==> src/rtl/tx_fifo_module.sv <==
// Byte FIFO and transmit sequencer feeding a UART transmitter (IDLE -> SEND -> GAP).
// Define TX_FIFO_OVF_EN to add the sticky overflow flag (ovf_flag) and its clear input (ovf_clr).
module tx_fifo_module #(
    parameter int DEPTH = 16
) (
    input  logic                     clk,
    input  logic                     rst,
`ifdef TX_FIFO_OVF_EN
    input  logic                     ovf_clr,
    output logic                     ovf_flag,
`endif
    input  logic                     wr_en,
    input  logic [7:0]               wr_data,
    output logic                     full,
    output logic                     empty,
    output logic [$clog2(DEPTH):0]   count,
    output logic                     tx_en_sig,
    output logic [7:0]               tx_data,
    input  logic                     tx_done_sig,
    output logic                     busy
);

    localparam int ADDR_W = $clog2(DEPTH);
    localparam int CNT_W  = ADDR_W + 1;

    typedef enum logic [1:0] {
        IDLE = 2'd0,
        SEND = 2'd1,
        GAP  = 2'd2
    } state_e;

    logic [7:0]        mem [DEPTH];
    state_e            state_q,  state_d;
    logic [ADDR_W-1:0] wr_ptr_q, wr_ptr_d;
    logic [ADDR_W-1:0] rd_ptr_q, rd_ptr_d;
    logic [CNT_W-1:0]  count_q,  count_d;
    logic              tx_en_q,  tx_en_d;
    logic [7:0]        tx_data_q, tx_data_d;
    logic              wr_accept;
    logic              pop;

    assign full      = (count_q == CNT_W'(DEPTH));
    assign empty     = (count_q == '0);
    assign count     = count_q;
    assign tx_en_sig = tx_en_q;
    assign tx_data   = tx_data_q;
    assign busy      = (state_q != IDLE);

    // A write while full is dropped even if a pop happens in the same cycle.
    assign wr_accept = wr_en && !full;
    assign pop       = (state_q == IDLE) && !empty;

    always_comb begin
        state_d   = state_q;
        tx_en_d   = tx_en_q;
        tx_data_d = tx_data_q;
        wr_ptr_d  = wr_accept ? wr_ptr_q + ADDR_W'(1) : wr_ptr_q;
        rd_ptr_d  = pop ? rd_ptr_q + ADDR_W'(1) : rd_ptr_q;

        unique case ({wr_accept, pop})
            2'b10:   count_d = count_q + CNT_W'(1);
            2'b01:   count_d = count_q - CNT_W'(1);
            default: count_d = count_q;
        endcase

        case (state_q)
            IDLE: begin
                if (pop) begin
                    state_d   = SEND;
                    tx_en_d   = 1'b1;
                    tx_data_d = mem[rd_ptr_q];
                end
            end
            SEND: begin
                if (tx_done_sig) begin
                    state_d = GAP;
                    tx_en_d = 1'b0;
                end
            end
            GAP:     state_d = IDLE;
            default: state_d = IDLE;
        endcase
    end

    // NOTE: sequential state uses non-blocking assignments so every flop samples pre-edge values.
    always_ff @(posedge clk) begin
        if (rst) begin
            state_q   <= IDLE;
            wr_ptr_q  <= '0;
            rd_ptr_q  <= '0;
            count_q   <= '0;
            tx_en_q   <= 1'b0;
            tx_data_q <= 8'h00;
        end else begin
            state_q   <= state_d;
            wr_ptr_q  <= wr_ptr_d;
            rd_ptr_q  <= rd_ptr_d;
            count_q   <= count_d;
            tx_en_q   <= tx_en_d;
            tx_data_q <= tx_data_d;
        end
    end

    // NOTE: storage is deliberately not reset; count and pointers alone decide which entries are valid.
    always_ff @(posedge clk) begin
        if (!rst && wr_accept) begin
            mem[wr_ptr_q] <= wr_data;
        end
    end

`ifdef TX_FIFO_OVF_EN
    logic ovf_q, ovf_d;

    // Set wins over clear when both land in the same cycle.
    always_comb begin
        ovf_d = (ovf_q && !ovf_clr) || (wr_en && full);
    end

    always_ff @(posedge clk) begin
        if (rst) begin
            ovf_q <= 1'b0;
        end else begin
            ovf_q <= ovf_d;
        end
    end

    assign ovf_flag = ovf_q;
`endif

endmodule

==> config.mk <==
export PLATFORM = ihp-sg13g2
export DESIGN_NAME = tx_fifo_module
export DESIGN_NICKNAME = d
export VERILOG_FILES = /design/src/rtl/tx_fifo_module.sv
export SDC_FILE = /design/constraint.sdc
export NUM_CORES = 1
export LEC_CHECK = 0
export BUFFER_PORTS_ARGS = -buffer_cell sg13g2_buf_2
export CORE_UTILIZATION = 55
export CTS_CLUSTER_SIZE = 5
export DETAILED_ROUTE_END_ITERATION = 7
export GPL_ROUTABILITY_DRIVEN = 0
export GPL_TIMING_DRIVEN = 0
export PLACE_DENSITY = 0.85
export SYNTH_ARGS = -nofsm -noshare
export SYNTH_HDL_FRONTEND = slang
export SYNTH_SLANG_ARGS = --single-unit
==> constraint.sdc <==
create_clock -name clk -period 1.31 [get_ports clk]
set_input_delay 0.131 -clock clk [delete_from_list [all_inputs] [get_ports clk]]
set_output_delay 0.131 -clock clk [all_outputs]
set_load 0.02 [all_outputs]
==> results of run 1 <==
routing by layer:
metal / up-vias / wire length [um] / part of all wire (%) / GRT usage [%]
Metal5: - / 45 / 0.16 / 0
Metal1: 2494 / - / - / -
Metal2: 2465 / 15420 / 55 / 26.24
Metal4: 4 / 1167 / 4.1 / 0.2917
Metal3: 157 / 11520 / 41 / 14.92
critical path: cells and delay by family, from the launching register on:
kind	cells	cell delay, ps
and+or+nand+nor	3	380
DFF	1	200
buffers and inverters	3	320
muxes	1	190
AOI/OAI and AO/OA	1	110
sequential cells by signal, summed over array words and instances, names as in the netlist:
register,cells
mem,128
tx_data,8
count,5
rd_ptr_q,4
wr_ptr_q,4
state_q,2
tx_en_sig,1
per-stage QoR:
step,hold slack (ps),power (mW)
after floorplan,233.1,10.25
after global placement,307.7,11.00
after detailed placement,309.4,11.24
after CTS,75.36,16.89
after global routing,96.27,18.03
final,94.93,17.46
how the worst max path moves through the flow:
stage / startpoint / to / slack (ps) / depth (start not counted)
CTS: count[1]$_SDFFE_PP0P_ / mem[15][0]$_DFFE_PP_ / 1 / 8
detailed placement: rd_ptr_q[0]$_SDFFE_PP0P_ / tx_data[7]$_SDFFE_PP0P_ / -870 / 9
global route: count[1]$_SDFFE_PP0P_ / mem[12][0]$_DFFE_PP_ / -80 / 9
floorplan: count[1]$_SDFFE_PP0P_ / mem[15][7]$_DFFE_PP_ / 7 / 8
finish: count[1]$_SDFFE_PP0P_ / mem[3][3]$_DFFE_PP_ / -30 / 8
global placement: rd_ptr_q[1]$_SDFFE_PP0P_ / tx_data[7]$_SDFFE_PP0P_ / -290 / 7
power by group:
group | internal, mW | switching (mW) | total [mW]
logic | 2.50 | 1.98 | 4.48
registers | 7.36 | 0.326 | 7.69
clock network | 3.64 | 1.65 | 5.29
total | 13.5 | 3.96 | 17.5
cell type report:
| cell class | count | area [um^2] |
|---|---|---|
| clock inverters | 8 | 43.55 |
| multi-input cells | 319 | 5140 |
| tie cells | 152 | 1103 |
| clock buffers | 49 | 1504 |
| plain buffers | 57 | 945.3 |
| repair buffers | 81 | 1034 |
| fillers | 863 | 6323 |
| flip-flops and latches | 152 | 7455 |
| inverters | 6 | 38.10 |
synthesized netlist by cell type (2+ instances only):
library cell	number
nor2_1	35
xor2_1	6
a21oi_1	13
o21ai_1	9
buf_2	13
xnor2_1	4
inv_1	5
mux2_1	130
a21oi_2	2
nor2b_1	13
a22oi_1	19
nand2_2	2
mux4_1	32
buf_8	14
a21o_1	2
dfrbpq_1	152
buf_4	12
and2_1	2
nor2_2	4
nor4_1	2
nand2_1	20
nor3_1	5
dlygate4sd2_1	8
buf_1	13
nand4_1	3
nand3_1	10
kinds of logic (layout without fill, tap and decap cells):
kind of cell,Yosys count,count (layout),share of synthesized area (%)
simple gates,101,101,6.482
compound gates,46,46,3.533
buf+inv,67,201,6.793
flops,152,152,55.42
mux,162,162,26.63
other cells,1,152,0.05402
xor+xnor,10,10,1.080
what timing repair did:
action,in CTS,in global routing
setup buffers,11,16
setup endpoints to repair,150,140
endpoints found under the hold margin,51,0
hold buffers,10,0
pin swaps,8,6
gates resized for setup,61,32
==> run summary, run 1 <==
status - complete, but fails checks
r2r endpoint - mem[3][3]$_DFFE_PP_
CP Class - reg -> reg
clock-pin slew on the worst setup and hold paths - 30 ps
port bufs - 19
Worst EP required - 1550 ps
design area - 17260 um^2
max-slew violation total from the final report - 0
height of the die - 191.3 um
first-pass GRT wire length - 40480 um
hold path cells - 4
n_diodes - 0
CP Launch Type - flip-flop
leading cell type in the layout, fill and taps excluded - tiehi
Final setup viols - 5
via count - 5120
ys flop type - dfrbpq_1
worst flop-to-flop path startpoint - count[1]$_SDFFE_PP0P_
CP arrival - 1580 ps
Reg2Reg Setup Slack - -30 ps
CTS buffer count - 49
pre-CTS WS - -866.4 ps
synthesis-to-finish area growth - 28.49%
Power per Cell Area - 1011 nW/um^2
FF+latch count, synth - 152
RSZ-0062 raised after global routing - yes
Max FO, Critical Path - 8
wire per inst - 34.16 um
Worst Hold End - count[4]$_SDFFE_PP0P_
Crit. End Element - flip-flop
Ports - 29
clock root cell - buf_8
Slew @ Worst Pin - 331.7 ps
final core occ - 73.19%
R2R depth - 8
hpwl dp - 17230 um
Final min period - 1339 ps
Hold Fails Final Rpt - 0
clk sinks - 152
Total GRT Usage - 10.05%
clock latency on the worst-skew pair - 370 ps
register area share after synthesis - 55.42%
Post-Syn Area - 13440 um^2
Remaining Overflow, GRT - 0
slowest cell delay on critical path - 250 ps
initial DRC count - 306
DRC - 0
die area - 36590 um^2
slew margin rel. - 86.77%
Clock Path Buffers - 3
Max-cap violations - 0
Yosys cell types - 35
hold crit path type - in -> reg
final worst slack - -28.63 ps
CTS tree - built
slowest CP cell - or4_2
mean post-synth cell area - 24.93 um^2
Initial Utilization - 56.96%
FMAX - 0.7470 GHz
violated checks - max-fanout violations, negative setup slack
commonest non-fill, non-tap cells in the layout - tiehi, dfrbpq_1, mux2_1
Detail Route Antenna Nets - 0
final cell count without fillers - 824
VDD IR-drop max - 18.94 mV
pins over their fanout limit - 1
drt total wl - 28150 um
Placed Area - 14890 um^2
vias in the first global route - 5284
top-area cell type share of the netlist area - 55.42%
Core ar. - 23590 um^2
CTS HTree Levels - 5
largest cells by area after synthesis - dfrbpq_1, mux2_1, mux4_1
crit share post-route - 102.2%
cells after synthesis - 539
DR vias/cell - 6.214
number of well taps - 0
DRT Pass-1 Iters - 4
initial antenna violation count - 0
area leader, netlist - dfrbpq_1
Leakage - 556.8 nW
share of cells above drive strength 1 - 19.66%
pin count of the biggest net entering global routing - 17
critical path cell sequence - buf_16 -> or4_2 -> o21ai_1 -> buf_2 -> nor3_2 -> nand2_1 -> buf_8 -> mux2_1
Hold Path Origin - rst
setup TNS - -43.77 ps
YS warnings - 1
clk_skew - 6.477 ps
row cnt - 40
Die Width - 191.3 um
placed cells - 734
nets - 830
Note: power is estimated with default switching activity, not from simulation.
==> run 2, diff against run 1 <==
--- a/config.mk
+++ b/config.mk
@@ -12,6 +12,7 @@
 export GPL_ROUTABILITY_DRIVEN = 0
 export GPL_TIMING_DRIVEN = 0
 export PLACE_DENSITY = 0.85
+export REMOVE_ABC_BUFFERS = 1
 export SYNTH_ARGS = -nofsm -noshare
 export SYNTH_HDL_FRONTEND = slang
 export SYNTH_SLANG_ARGS = --single-unit
==> run 2 against run 1 <==
The flow still finishes with violations (max-fanout violations, negative setup slack); sequential share of layout area up 0.92 points; worst hold slack worse by 28 ps; fmax down 6.3%; clock skew down 0.88 ps; critical endpoint is now mem[11][5]$_DFFE_PP_.
==> run summary, run 2 (synthesis results as in run 1) <==
status - complete, but fails checks
violated checks - max-fanout violations, negative setup slack
clock root cell - buf_8
max reg flops - 128
Pint - 13.30 mW
die area - 36590 um^2
port bufs - 28
worst flop-to-flop path startpoint - count[1]$_SDFFE_PP0P_
Core ar. - 23590 um^2
final worst slack - -119.3 ps
pin count of the biggest net entering global routing - 17
hpwl dp - 15940 um
Leakage - 572.0 nW
DRT Metal2 WL - 15220 um
DRT Pass-1 Iters - 4
Power per Cell Area - 1022 nW/um^2
multi-input logic area - 5149 um^2
CTS buffer count - 49
Detail Route Antenna Nets - 0
Seq pwr share - 45.0%
wire per inst - 35.55 um
number of well taps - 0
via count - 5323
Comb power frac - 24.1%
Hold Fails Final Rpt - 0
Final setup viols - 128
hold path cells - 3
FMAX - 0.6996 GHz
initial DRC count - 508
critical path startpoint - count[1]$_SDFFE_PP0P_
Initial Utilization - 56.96%
R2R depth - 9
r2r endpoint - mem[11][5]$_DFFE_PP_
nets - 819
CTS tree - built
Final min period - 1429 ps
max-slew violation total from the final report - 0
RSZ-0062 raised after global routing - yes
slew margin rel. - 85.04%
Worst EP required - 1560 ps
hold slack - 67.11 ps
clock latency on the worst-skew pair - 370 ps
DR vias/cell - 6.547
drt total wl - 28900 um
crit share post-route - 109.1%
fill cell count - 887
pre-CTS WS - -1299 ps
height of the die - 191.3 um
CTS HTree Levels - 5
Max-cap violations - 0
share of cells above drive strength 1 - 19.93%
DR WL Metal3 - 11030 um
Placed Area - 14200 um^2
CP arrival - 1680 ps
sw frac - 23.08%
Max FO, Critical Path - 4
synthesis-to-finish area growth - 25.90%
Hold Path Origin - rst
design area - 16920 um^2
CP Class - reg -> reg
vias in the first global route - 5286
hold crit path type - in -> reg
leading cell type in the layout, fill and taps excluded - tiehi
Clock Path Buffers - 3
clock-pin slew on the worst setup and hold paths - 30 ps
final core occ - 71.72%
Ports - 29
CP Launch Type - flip-flop
Worst Hold End - rd_ptr_q[0]$_SDFFE_PP0P_
Die Width - 191.3 um
DRC - 0
Reg2Reg Setup Slack - -120 ps
Total GRT Usage - 9.755%
Crit. End Element - flip-flop
commonest non-fill, non-tap cells in the layout - tiehi, dfrbpq_1, mux2_1
Slew @ Worst Pin - 375.1 ps
pins over their fanout limit - 1
clk sinks - 152
switching power - 3.992 mW
first-pass GRT wire length - 39870 um
Remaining Overflow, GRT - 0
initial antenna violation count - 0
row cnt - 40
Biggest register - mem
clk_skew - 5.594 ps
VDD IR-drop max - 12.99 mV
DR WL Metal4 - 2560 um
Clk pwr share - 30.9%
n_diodes - 0
Register Area - 7461 um^2
## run 2: cell count changes in the layout (fill, tap and decap cells not counted), moves of 3 or more
cell | previous run | this run
buf_1 | 45 | 50
buf_16 | 22 | 17
buf_2 | 25 | 35
buf_4 | 18 | 6
buf_8 | 59 | 65
dfrbpq_1 | 147 | 144
dfrbpq_2 | 5 | 8
dlygate4sd2_1 | 8 | 0
dlygate4sd3_1 | 10 | 3
nand2_1 | 11 | 14
nand2_2 | 11 | 8
## run 2: worst max-delay path by stage
stage	slack, ps	endpoint
4_1_cts	-20	mem[7][0]$_DFFE_PP_
3_3_place_gp	-1160	tx_data[1]$_SDFFE_PP0P_
3_5_place_dp	-1300	mem[1][2]$_DFFE_PP_
6_report	-120	mem[11][5]$_DFFE_PP_
2_1_floorplan	-580	tx_data[0]$_SDFFE_PP0P_
5_1_grt	-140	mem[10][7]$_DFFE_PP_
## run 2: metrics by stage
| stage | setup TNS, ps | cells | total power, mW |
|---|---|---|---|
| 5_1_grt | -11370 | 813 | 17.82 |
| 3_3_place_gp | -60900 | 657 | 10.84 |
| 4_1_cts | -180.1 | 795 | 16.62 |
| 2_1_floorplan | -18970 | 629 | 10.07 |
| 3_5_place_dp | -93410 | 698 | 10.93 |
| 6_report | -6760 | 813 | 17.30 |
## run 2: what timing repair did
item / 4_1_cts / 5_1_grt
resized for setup: 50 / 42
pin swaps: 22 / 13
endpoints found under the setup margin: 151 / 145
gates cloned: 0 / 0
hold buffers: 1 / 2
hold endpoints to repair: 2 / 4
setup buffers: 44 / 21
## run 2: final cells by class
type	count	area share, %
sequential	152	44.11
multi-input combinational	319	30.44
timing repair buffer	127	9.557
clock buffer	49	8.892
tie	152	6.521
clock inverter	8	0.2574
inverter	6	0.2252
## run 2: per-layer routing
layer | track usage (%) | up-vias | share of wire [%]
Metal5 | 0.09645 | - | 0.32
Metal4 | 0.3281 | 6 | 8.9
Metal3 | 14.12 | 285 | 38
Metal2 | 25.75 | 2551 | 53
Metal1 | - | 2481 | -
## run 2: worst max-delay path, stage by stage (launching register included)
cell      delay (ps)
dfrbpq_2         200
buf_8             80
or4_2            250
o21ai_1          120
buf_2            150
nor3_2            70
buf_1             90
nand2_2           70
buf_8            100
mux2_1           160
## run 2: power by group through the flow
stage / registers, mW / clock network (mW) / logic [mW]
6_report: 7.79 / 5.34 / 4.16
5_1_grt: 7.84 / 5.56 / 4.42
4_1_cts: 7.72 / 5.28 / 3.63
3_5_place_dp: 7.72 / 0 / 3.21
3_3_place_gp: 7.96 / 0 / 2.87
2_1_floorplan: 7.92 / 0 / 2.14
